`config.mk`:
```
export PLATFORM = asap7
export DESIGN_NAME = serial_tx_scheduler
export DESIGN_NICKNAME = d
export VERILOG_FILES = /design/src/rtl/serial_tx_scheduler.sv
export SDC_FILE = /design/constraint.sdc
export NUM_CORES = 1
export LEC_CHECK = 0
export BUFFER_PORTS_ARGS = -buffer_cell BUFx3_ASAP7_75t_R
export CORE_MARGIN = 1.5
export CORE_UTILIZATION = 45
export CORNER = BC
export DETAILED_ROUTE_END_ITERATION = 6
export HOLD_SLACK_MARGIN = 5.0
export PLACE_DENSITY = 0.73
export SKIP_CTS_REPAIR_TIMING = 1
export SYNTH_ARGS = -nofsm -noshare
export SYNTH_HDL_FRONTEND = slang
export SYNTH_SLANG_ARGS = --single-unit
```
`constraint.sdc`:
```
# times in ps, capacitances in fF
create_clock -name clk -period 280 [get_ports clk]
set_input_delay 28 -clock clk [delete_from_list [all_inputs] [get_ports clk]]
set_output_delay 28 -clock clk [all_outputs]
set_load 5 [all_outputs]
```
`src/rtl/serial_tx_scheduler.sv`:
```
// Round-robin scheduler that shares one parallel-to-serial serializer between NREQ requesters.
// Latches the winner's word/framesize, sequences clear/load/send, and reports done or timeout.
module serial_tx_scheduler #(
    parameter int unsigned WIDTH   = 8,
    parameter int unsigned NREQ    = 4,
    parameter int unsigned TIMEOUT = 16
) (
    input  logic                    clk,
    input  logic                    rst_n,
    input  logic [NREQ-1:0]         req,
    input  logic [NREQ*WIDTH-1:0]   req_data,
    input  logic [NREQ*WIDTH-1:0]   req_size,
    output logic [NREQ-1:0]         grant,
    output logic [NREQ-1:0]         done,
    output logic                    err,
    output logic                    busy,
    output logic                    ser_reset_n,
    output logic                    ser_enable,
    output logic                    ser_load_send,
    output logic [WIDTH-1:0]        ser_parallel,
    output logic [WIDTH-1:0]        ser_framesize,
    input  logic                    ser_complete
);

    localparam int unsigned PW = (NREQ > 1) ? $clog2(NREQ) : 1;
    localparam int unsigned WW = WIDTH + $clog2(TIMEOUT) + 1;

    typedef enum logic [2:0] {IDLE, CLEAR, LOAD, SEND, DONE} state_t;

    state_t            state, state_d;
    logic [PW-1:0]     ptr, ptr_d;
    logic [PW-1:0]     gidx, gidx_d;
    logic [PW-1:0]     win;
    logic              found;
    logic [NREQ-1:0]   grant_d, done_d;
    logic              err_d, busy_d, ser_rst_q, ser_rst_d, ser_enable_d, ser_load_send_d;
    logic [WIDTH-1:0]  ser_parallel_d, ser_framesize_d;
    logic [WW-1:0]     wdog, wdog_d, wdog_inc, wdog_limit;
    logic [WIDTH-1:0]  data_arr [NREQ];
    logic [WIDTH-1:0]  size_arr [NREQ];

    for (genvar i = 0; i < int'(NREQ); i++) begin : g_slice
        assign data_arr[i] = req_data[i*WIDTH +: WIDTH];
        assign size_arr[i] = req_size[i*WIDTH +: WIDTH];
    end

    // The serializer clear must follow reset immediately, not wait for a clock.
    assign ser_reset_n = rst_n & ser_rst_q;

    assign wdog_limit = WW'(ser_framesize) + WW'(1) + WW'(TIMEOUT);
    assign wdog_inc   = (wdog == '1) ? wdog : wdog + WW'(1);

    // Round-robin search starting just above the last winner.
    always_comb begin
        found = 1'b0;
        win   = gidx;
        for (int unsigned i = 1; i <= NREQ; i++) begin
            if (!found && req[PW'((32'(ptr) + i) % NREQ)]) begin
                found = 1'b1;
                win   = PW'((32'(ptr) + i) % NREQ);
            end
        end
    end

    always_comb begin
        state_d         = state;
        ptr_d           = ptr;
        gidx_d          = gidx;
        grant_d         = grant;
        done_d          = '0;
        err_d           = 1'b0;
        ser_parallel_d  = ser_parallel;
        ser_framesize_d = ser_framesize;
        wdog_d          = wdog;
        case (state)
            IDLE: begin
                wdog_d = '0;
                if (found) begin
                    state_d         = CLEAR;
                    gidx_d          = win;
                    grant_d         = NREQ'(1) << win;
                    ser_parallel_d  = data_arr[win];
                    ser_framesize_d = size_arr[win];
                end
            end
            CLEAR: state_d = LOAD;
            LOAD: begin
                state_d = SEND;
                wdog_d  = '0;
            end
            SEND: begin
                wdog_d = wdog_inc;
                if (ser_complete) begin
                    state_d = DONE;
                    done_d  = grant;
                end else if (wdog_inc == wdog_limit) begin
                    state_d = DONE;
                    done_d  = grant;
                    err_d   = 1'b1;
                end
            end
            DONE: begin
                state_d = IDLE;
                grant_d = '0;
                ptr_d   = gidx;
            end
            default: state_d = IDLE;
        endcase
        // Serializer controls are decoded from the state being entered so they align with it.
        busy_d          = (state_d != IDLE);
        ser_rst_d       = (state_d != CLEAR);
        ser_enable_d    = (state_d == LOAD) || (state_d == SEND);
        ser_load_send_d = (state_d == SEND);
    end

    always_ff @(posedge clk or negedge rst_n) begin
        if (!rst_n) begin
            state         <= IDLE;
            ptr           <= PW'(NREQ - 1);
            gidx          <= '0;
            grant         <= '0;
            done          <= '0;
            err           <= 1'b0;
            busy          <= 1'b0;
            ser_rst_q     <= 1'b1;
            ser_enable    <= 1'b0;
            ser_load_send <= 1'b0;
            ser_parallel  <= '0;
            ser_framesize <= '0;
            wdog          <= '0;
        end else begin
            state         <= state_d;
            ptr           <= ptr_d;
            gidx          <= gidx_d;
            grant         <= grant_d;
            done          <= done_d;
            err           <= err_d;
            busy          <= busy_d;
            ser_rst_q     <= ser_rst_d;
            ser_enable    <= ser_enable_d;
            ser_load_send <= ser_load_send_d;
            ser_parallel  <= ser_parallel_d;
            ser_framesize <= ser_framesize_d;
            wdog          <= wdog_d;
        end
    end

endmodule
```
==> results of run 1 <==
==> worst paths after layout <==
kind | end | depth (start not counted) | slack [ps]
setup / recovery | err | 8 | 6
hold / removal | ser_enable | 2 | 8
max in group asynchronous | ptr[1] | 2 | 214
hold reg to reg | done[0] | 1 | 39
setup reg to reg | err | 8 | 6
min in group clk | ser_framesize[5] | 3 | 9
==> synth_stat cells (2+ instances only) <==
cell         instances  area share (%)
NAND2x1             18             2.7
AO32x1               2            0.40
BUFx3                3            0.45
AOI21x1              9             1.8
AND4x1              49             8.6
NOR3x1               3            0.82
AOI221x1             2            0.70
AND5x1               5             1.0
OR3x1               13             1.9
AND3x1              20             3.0
BUFx2               27             3.4
OR5x1                6             1.2
XNOR2x2             17             4.7
OAI21x1              5             1.0
DFFASRHQNx1         48              31
OAI22x1              7             1.7
AOI22x1              3            0.75
BUFx4f               2            0.40
OR2x2                4            0.60
AO221x1             15             3.7
AO22x1               2            0.45
OA211x2              6             1.2
OR4x2                3            0.60
AND2x2              19             2.8
AO21x1              41             6.1
OR3x2                2            0.35
OA31x2               2            0.75
OR4x1                4            0.70
INVx1               51             3.8
OA21x2              43             7.5
NOR2x1              24             3.6
BUFx6f               2            0.50
==> routing by layer <==
metal | global-route usage, % | up-vias | routed length (µm)
M3 | 15.78 | 377 | 684
M5 | 1.663 | 0 | 34
M1 | - | 1965 | -
M2 | 18.12 | 2728 | 521
M6 | 0 | 0 | 0
M7 | 0 | - | 0
M4 | 5.244 | 48 | 231
==> critical path, delay by kind of cell, from the launching register on <==
family	cells	cell delay (ps)
AO/OA/AOI/OAI	1	18
buffers and inverters	1	18
XOR/XNOR	1	22
AND/OR/NAND/NOR	5	153
flip-flops	1	47
==> final cells by class <==
type | instances | share of cell area, %
Inverter | 52 | 3.136
Clock inverter | 1 | 0.09923
Tie cell | 48 | 2.858
Timing Repair Buffer | 139 | 16.89
Multi-Input combinational cell | 331 | 48.30
Clock buffer | 5 | 0.6946
Sequential cell | 48 | 24.77
Tap cell | 82 | 3.255
==> metrics by stage <==
step,setup TNS (ps),setup slack [ps],cell area (µm²)
global placement,0,2.394,72.14
floorplan,0,0.4552,60.54
finish,0,6.371,73.47
detailed placement,0,1.629,72.14
CTS,-7.229,-2.042,72.73
global route,-0.2819,-0.2164,73.47
==> sequential cells by signal, summed over array words and instances (netlist names) <==
name,count
ser_framesize,8
ser_load_send,1
wdog,13
busy,1
done,4
state,2
gidx,2
err,1
ser_rst_q,1
ser_parallel,8
grant,4
ptr,2
ser_enable,1
==> power by group <==
group | switching (mW) | leakage (nW) | internal [mW]
registers | 0.0699 | 5.25 | 0.329
logic | 0.792 | 37.8 | 0.733
clock network | 0.0837 | 0.429 | 0.0452
total | 0.946 | 43.5 | 1.11
==> cells by family after synthesis <==
kind of cell / Yosys count / synth area share (%)
AND/OR/NAND/NOR: 173 / 28.53
AO/OA/AOI/OAI: 140 / 26.98
buffers and inverters: 86 / 8.628
flip-flops: 48 / 31.12
XOR/XNOR: 17 / 4.663
other: 1 / 0.07481
==> impl_metrics.json, run 1 <==
{
  "status": "finished clean",
  "hp-class": "input pin to asynchronous set/reset pin",
  "slew_headroom_pct": 62.26,
  "boundaryPins": 100,
  "register_area_um2": 18.20,
  "critPathArrivalTime_ps": 304,
  "htree_levels": 2,
  "final_cells": 706,
  "crit_top_cell": "AND5x1",
  "timing.rr.start": "wdog[1]",
  "nets": 696,
  "setup.worst_path.start": "wdog[1]",
  "syn_inst": 465,
  "place_hpwl_um": 1176,
  "grt.overflow.total": 0,
  "async_flop_share_pct": 100.0,
  "fin_crit_ps": 273.6,
  "clock_sinks": 48,
  "required_ps": 311,
  "synth-seq-cells": 48,
  "seq_area_frac_synth_pct": 31.12,
  "grt_start_max_net_pins": 49,
  "synth_cell_types": 40,
  "die_h_um": 14.40,
  "clock.fmax_ghz": 3.655,
  "finalWirelength_um": 1472,
  "cts_buffers": 5,
  "leakagePower_nw": 43.48,
  "slowest_stage": "DFFASRHQNx1",
  "fin_hold_ws_ps": 7.662,
  "dp_cells": 695,
  "cts_root_buffer": "BUFx4",
  "grt_pass1_vias": 4659,
  "layout_commonest_cell": "BUFx3",
  "grtUsageTotal_pct": 8.307,
  "drive_gt1_share_pct": 40.38,
  "path_class": "register to register",
  "final_cell_mix": "133 x BUFx3, 50 x INVx1, 49 x AND4x1",
  "syn_to_final_growth_pct": 25.66,
  "multi_input_area_um2": 35.49,
  "grt_pass1_wl_um": 2281,
  "syn_area_um2": 58.47,
  "critical_path.max_fanout": 10,
  "ant_nets": 0,
  "core_um2": 125.5,
  "min_period_over_period_pct": 97.72,
  "powerDensity_nw_per_um2": 27940,
  "utilization_pct": 58.53,
  "syn_area_per_cell_um2": 0.1257,
  "critical_path.endpoint_type": "register",
  "max-vdd-ir-drop_uv": 8578,
  "gp_congestion": 0.5726,
  "via_per_inst": 7.249,
  "max_slew.worst_pin.slew_ps": 120.8,
  "wl_per_cell_um": 2.085,
  "dieArea_um2": 207.3,
  "start_kind": "register",
  "path_cells": "OR5x1 -> BUFx6f -> OR3x2 -> OA21x2 -> XNOR2x2 -> AND5x1 -> AND5x1 -> AND5x1",
  "drt_iter0_drc": 136,
  "skew_ps": 2.984,
  "p_total_mw": 2.052,
  "clk_latency_ps": 45,
  "diodes": 0,
  "synth_flop_cell": "DFFASRHQNx1",
  "yosysWarnings": 1,
  "floorplan.initialDensity_pct": 46.57,
  "dr.pass1.iters": 2,
  "drv_cap": 0,
  "cts.path.max_buffers": 2,
  "fp-row-count": 41,
  "crit_path_max_incr_delay_ps": 47,
  "setup_violations": 0,
  "nFillCells": 681,
  "cts_tree": "built",
  "finalHoldViolCount": 0,
  "drc": 0,
  "clk_pin_slew_ps": 21,
  "die_w_um": 14.40,
  "slew_viol_final": 0,
  "port_buffers": 99,
  "vias": 5118
}
(Power assumes the default switching activity.)
==> run 2, diff against run 1 <==
Settings changed: ABC_AREA set to 1, PLACE_DENSITY 0.73 to 0.7.
Clock period 280 ps to 310 ps, I/O delays scaled along.
==> impl_metrics.json, run 2 <==
{
  "status": "finished clean",
  "pre_cts_ws_ps": 24.11,
  "synthTopCellsByArea": "DFFASRHQNx1 31%, AOI21x1 11%, OAI21x1 8.4%",
  "grt.overflow.total": 0,
  "synth_top_area_share_pct": 30.51,
  "top_regs": "wdog (13), ser_framesize (8), ser_parallel (8)",
  "min_period_over_period_pct": 95.33,
  "nFillCells": 696,
  "highest_layer": "M5",
  "r2r_end": "ser_parallel[6]",
  "cp_top_family": "simple AND/OR/NAND/NOR gates",
  "fin_ws_ps": 14.47,
  "clock_sinks": 48,
  "slew_viol_final": 0,
  "synth-seq-cells": 48,
  "yosysWarnings": 1,
  "path_cells": "INVx4 -> NAND2x1 -> NAND2x1 -> NAND2x2 -> OAI21x1 -> NAND2x1 -> NOR2x1 -> OAI21x1 -> BUFx6f -> AND3x1 -> OAI21x1 -> NAND3x1",
  "port_buffers": 99,
  "cts_buffers": 5,
  "die_w_um": 14.51,
  "largest_register": "wdog",
  "clk_pin_slew_ps": 23,
  "timing.rr.start": "ptr[0]",
  "ff2ff_path_depth": 12,
  "grtUsageTotal_pct": 7.507,
  "power_frac_comb_pct": 75.5,
  "syn_area_um2": 59.65,
  "path_class": "register to register",
  "syn_area_per_cell_um2": 0.1212,
  "power.internal_mw": 0.9324,
  "nets": 708,
  "finalHoldViolCount": 0,
  "synth_flop_cell": "DFFASRHQNx1",
  "floorplan.initialDensity_pct": 45.95,
  "grt_pass1_wl_um": 2062,
  "gp_congestion": 0.5613,
  "core_um2": 129.8,
  "drt_iter0_drc": 76,
  "final_cells": 722,
  "pwr-share-clk_pct": 6.4,
  "grt_pass1_vias": 4291,
  "seq_area_frac_synth_pct": 30.51,
  "leakagePower_nw": 37.56,
  "clk_latency_ps": 46,
  "power_switching_mw": 1.149,
  "fin_hold_ws_ps": 5.157,
  "synth_common_cells": "109 x INVx1, 54 x AOI21x1, 53 x NOR2x1, 51 x NAND2x1, 48 x DFFASRHQNx1",
  "max_slew.worst_pin.slew_ps": 135.9,
  "m2Wirelength_um": 451,
  "vias": 4404,
  "synth_cell_types": 28,
  "critPathArrivalTime_ps": 329,
  "fin_crit_ps": 295.5,
  "start_kind": "register",
  "diodes": 0,
  "die_h_um": 14.51,
  "setup_violations": 0,
  "largest_register_ffs": 13,
  "drive_gt1_share_pct": 26.49,
  "grt_start_max_net_pins": 50,
  "clock.fmax_ghz": 3.384,
  "syn_inst": 492,
  "p_total_mw": 2.081,
  "hp-class": "input pin to asynchronous set/reset pin",
  "path_buf_inv": 2,
  "cts.path.max_buffers": 2,
  "async_flop_share_pct": 100.0,
  "synth.most_common_cell": "INVx1",
  "powerDensity_nw_per_um2": 28670,
  "switching_share_pct": 55.20,
  "place_hpwl_um": 1028,
  "syn_to_final_growth_pct": 21.71,
  "drc": 0,
  "skew_ps": 4.649,
  "wl_per_cell_um": 1.747,
  "synth_top_area_cell": "DFFASRHQNx1",
  "critical_path.endpoint_type": "register",
  "max-vdd-ir-drop_uv": 11450,
  "final_cell_mix": "109 x INVx1, 105 x BUFx3, 54 x AOI21x1",
  "wl_m4_um": 157,
  "via_per_inst": 6.100,
  "seqPwrFrac_pct": 18.1,
  "slowest_stage": "DFFASRHQNx1",
  "required_ps": 344,
  "dp_cells": 712,
  "crit_path_max_incr_delay_ps": 70,
  "drv_cap": 0,
  "finalWirelength_um": 1261,
  "ant_nets": 0,
  "layout_commonest_cell": "INVx1",
  "rsz0062_at_grt": "false",
  "slew_headroom_pct": 57.53,
  "dr.pass1.iters": 2,
  "cts_root_buffer": "BUFx4",
  "dieArea_um2": 210.6,
  "htree_levels": 2,
  "setup.worst_path.start": "ptr[0]",
  "wl_m3_um": 605,
  "tns_ps": 0,
  "boundaryPins": 100,
  "fp-row-count": 42,
  "cts_tree": "built",
  "critical_path.max_fanout": 38,
  "r2r_slack_ps": 14
}
==> run 2: cell count changes in the layout (fill, tap and decap cells not counted), moves of 18 or more <==
cell | previous run | this run
OAI21x1 | 5 | 43
NOR2x1 | 23 | 53
NAND3x1 | 0 | 18
NAND2x1 | 18 | 51
INVx1 | 50 | 109
AOI21x1 | 9 | 54
AND4x1 | 49 | 0
AO21x1 | 41 | 5
BUFx3 | 133 | 105
OA21x2 | 43 | 3
==> run 2: cells by family after synthesis <==
| family | count (synthesis) | share of synthesized area (%) |
|---|---|---|
| AOI/OAI and AO/OA | 121 | 23.54 |
| xor gates and xnor gates | 17 | 4.571 |
| buffers and inverters | 132 | 11.83 |
| DFF | 48 | 30.51 |
| other | 1 | 0.07333 |
| and+or+nand+nor | 173 | 29.48 |
==> run 2: how the worst max path moves through the flow <==
stage	to	slack (ps)	cells after the start
2_1_floorplan	busy	46	12
3_3_place_gp	done[0]	26	11
3_5_place_dp	done[3]	24	11
4_1_cts	busy	20	12
5_1_grt	busy	6	12
6_report	ser_parallel[6]	14	12
==> run 2: layout make-up <==
cell class	instances	area, µm²	share of cell area (%)
clock inverter	3	0.2770	0.3816
multi-input combinational	311	34.35	47.32
inverter	114	5.088	7.009
timing repair buffer	109	9.623	13.26
sequential	48	18.20	25.07
tie	48	2.100	2.892
tap	84	2.449	3.374
clock buffer	5	0.5103	0.7030
==> run 2: through the flow <==
stage | util, % | instance area, µm²
2_1_floorplan | - | 61.70
3_3_place_gp | 55.20 | 71.66
3_5_place_dp | 55.20 | 71.66
4_1_cts | 55.81 | 72.45
5_1_grt | 55.92 | 72.59
6_report | 55.92 | 72.59
==> run 2: power groups by stage <==
stage / logic [mW] / clock network [mW] / registers [mW]
floorplan: 1.41 / 0 / 0.366
global placement: 1.56 / 0 / 0.383
finish: 1.57 / 0.133 / 0.377
CTS: 1.58 / 0.135 / 0.377
detailed placement: 1.58 / 0 / 0.383
global route: 1.64 / 0.142 / 0.382
==> run 2: layer usage <==
metal | global-route usage (%) | vias to the layer above
M1 | - | 1775
M2 | 15.59 | 2334
M3 | 14.55 | 243
M4 | 4.620 | 52
M5 | 2.046 | 0
M6 | 0 | 0
M7 | 0 | -
==> run 3, diff against run 2 <==
Settings changed: CORE_MARGIN 1.5 to 1.2, PLACE_DENSITY 0.7 to 0.73.
Clock period 310 ps to 240 ps, I/O delays scaled along.
==> impl_metrics.json, run 3 (synthesis results as in run 2) <==
{
  "critical_path.endpoint_type": "register",
  "m2Wirelength_um": 478,
  "place_hpwl_um": 1083,
  "finalHoldViolCount": 0,
  "min_period_over_period_pct": 110.1,
  "hp-class": "input pin to register",
  "fin_ws_ps": -24.25,
  "path_class": "register to register",
  "grtUsageTotal_pct": 8.228,
  "boundaryPins": 100,
  "setup_violations": 30,
  "power_frac_comb_pct": 79.5,
  "wl_m4_um": 151,
  "cts_buffers": 5,
  "drive_gt1_share_pct": 38.99,
  "holdPathStages": 5,
  "status": "finished with violations",
  "cts_tree": "built",
  "utilization_pct": 65.02,
  "syn_to_final_growth_pct": 41.51,
  "switching_share_pct": 49.70,
  "layout_commonest_cell": "BUFx3",
  "highest_layer": "M5",
  "floorplan.initialDensity_pct": 45.95,
  "r2r_end": "grant[0]",
  "port_buffers": 99,
  "nets": 820,
  "drv_cap": 0,
  "max_slew.worst_pin.slew_ps": 96.18,
  "pwr-share-clk_pct": 5.7,
  "slew_headroom_pct": 69.94,
  "timing.rr.start": "ptr[0]",
  "htree_levels": 2,
  "die_h_um": 13.91,
  "grt_start_max_net_pins": 36,
  "top_regs": "wdog (13), ser_framesize (8), ser_parallel (8)",
  "fin_crit_ps": 264.3,
  "slew_viol_final": 0,
  "hp-start": "req_size[18]",
  "clk_pin_slew_ps": 20,
  "required_ps": 270,
  "drc": 0,
  "ant_nets": 0,
  "diodes": 0,
  "r2r_slack_ps": -24,
  "clock.fmax_ghz": 3.784,
  "power_switching_mw": 1.589,
  "fp-row-count": 42,
  "drt_iter0_drc": 72,
  "die_w_um": 13.91,
  "p_total_mw": 3.198,
  "grt.overflow.total": 0,
  "start_kind": "register",
  "final_cell_mix": "152 x BUFx3, 107 x INVx1, 54 x AOI21x1",
  "largest_register": "wdog",
  "tns_ps": -439.3,
  "power.internal_mw": 1.609,
  "max-vdd-ir-drop_uv": 11370,
  "violations": "negative setup slack",
  "grt_pass1_wl_um": 2111,
  "powerDensity_nw_per_um2": 37890,
  "leakagePower_nw": 50.62,
  "clock_sinks": 48,
  "ff2ff_path_depth": 13,
  "gp_congestion": 0.5583,
  "clk_latency_ps": 44,
  "seqPwrFrac_pct": 14.8,
  "vias": 4920,
  "via_per_inst": 5.906,
  "largest_register_ffs": 13,
  "finalWirelength_um": 1368,
  "critical_path.max_fanout": 7,
  "critPathArrivalTime_ps": 295,
  "wl_m3_um": 701,
  "dr.pass1.iters": 4,
  "core_um2": 129.8,
  "worstHoldEndpoint": "ser_framesize[2]",
  "skew_ps": 3.392,
  "rsz0062_at_grt": "true",
  "pre_cts_ws_ps": -22.79,
  "cts.path.max_buffers": 2,
  "grt_pass1_vias": 4571,
  "dieArea_um2": 193.5,
  "cts_root_buffer": "BUFx4",
  "wl_per_cell_um": 1.642
}
==> run 3: cell type report <==
type                    count  area (µm²)
fillers                   654       45.42
multi-input cells         311       35.20
repair buffers            221       20.44
flip-flops and latches     48       18.20
inverters                 114       5.161
well taps                  84       2.449
tie cells                  48       2.100
clock buffers               7      0.8602
==> run 3: power by group through the flow <==
stage / registers [mW] / logic, mW / clock network [mW]
3_3_place_gp: 0.481 / 2.34 / 0
5_1_grt: 0.481 / 2.64 / 0.192
6_report: 0.474 / 2.54 / 0.182
3_5_place_dp: 0.482 / 2.37 / 0
4_1_cts: 0.476 / 2.38 / 0.183
2_1_floorplan: 0.473 / 1.88 / 0
==> run 3: worst max-delay path by stage <==
stage               startpoint          endpoint  depth (start not counted)
finish                  ptr[0]          grant[0]                         13
global route            ptr[0]   ser_parallel[4]                         14
floorplan              wdog[0]              busy                         12
global placement        ptr[0]  ser_framesize[3]                         13
detailed placement      ptr[0]          grant[3]                         14
CTS                     ptr[0]          grant[3]                         14
==> run 3: worst max-delay path, stage by stage, from the launching register on <==
cell and delay (ps):
DFFASRHQNx1 48, BUFx6f 20, INVx6 10, NAND2x2 8
AOI21x1 15, NOR2x1 21, INVx1 12, OAI21x1 9
NOR2x1 9, OAI21x1 18, NAND2x2 23, BUFx6f 20
BUFx3 14, AO32x1 18
==> run 3: stage by stage <==
| step | std cells | hold slack, ps | instance area, µm² |
|---|---|---|---|
| floorplan | 539 | -1.792 | 62.48 |
| global placement | 767 | 30.67 | 78.22 |
| detailed placement | 767 | 29.93 | 78.22 |
| CTS | 774 | -16.95 | 79.08 |
| global route | 833 | 5.067 | 84.40 |
| finish | 833 | 4.621 | 84.40 |
==> run 3: layer usage <==
layer / GRT usage, % / vias up
M7: 0 / -
M6: 0 / 0
M5: 1.859 / 0
M4: 3.229 / 45
M3: 16.80 / 294
M2: 18.18 / 2583
M1: - / 1998
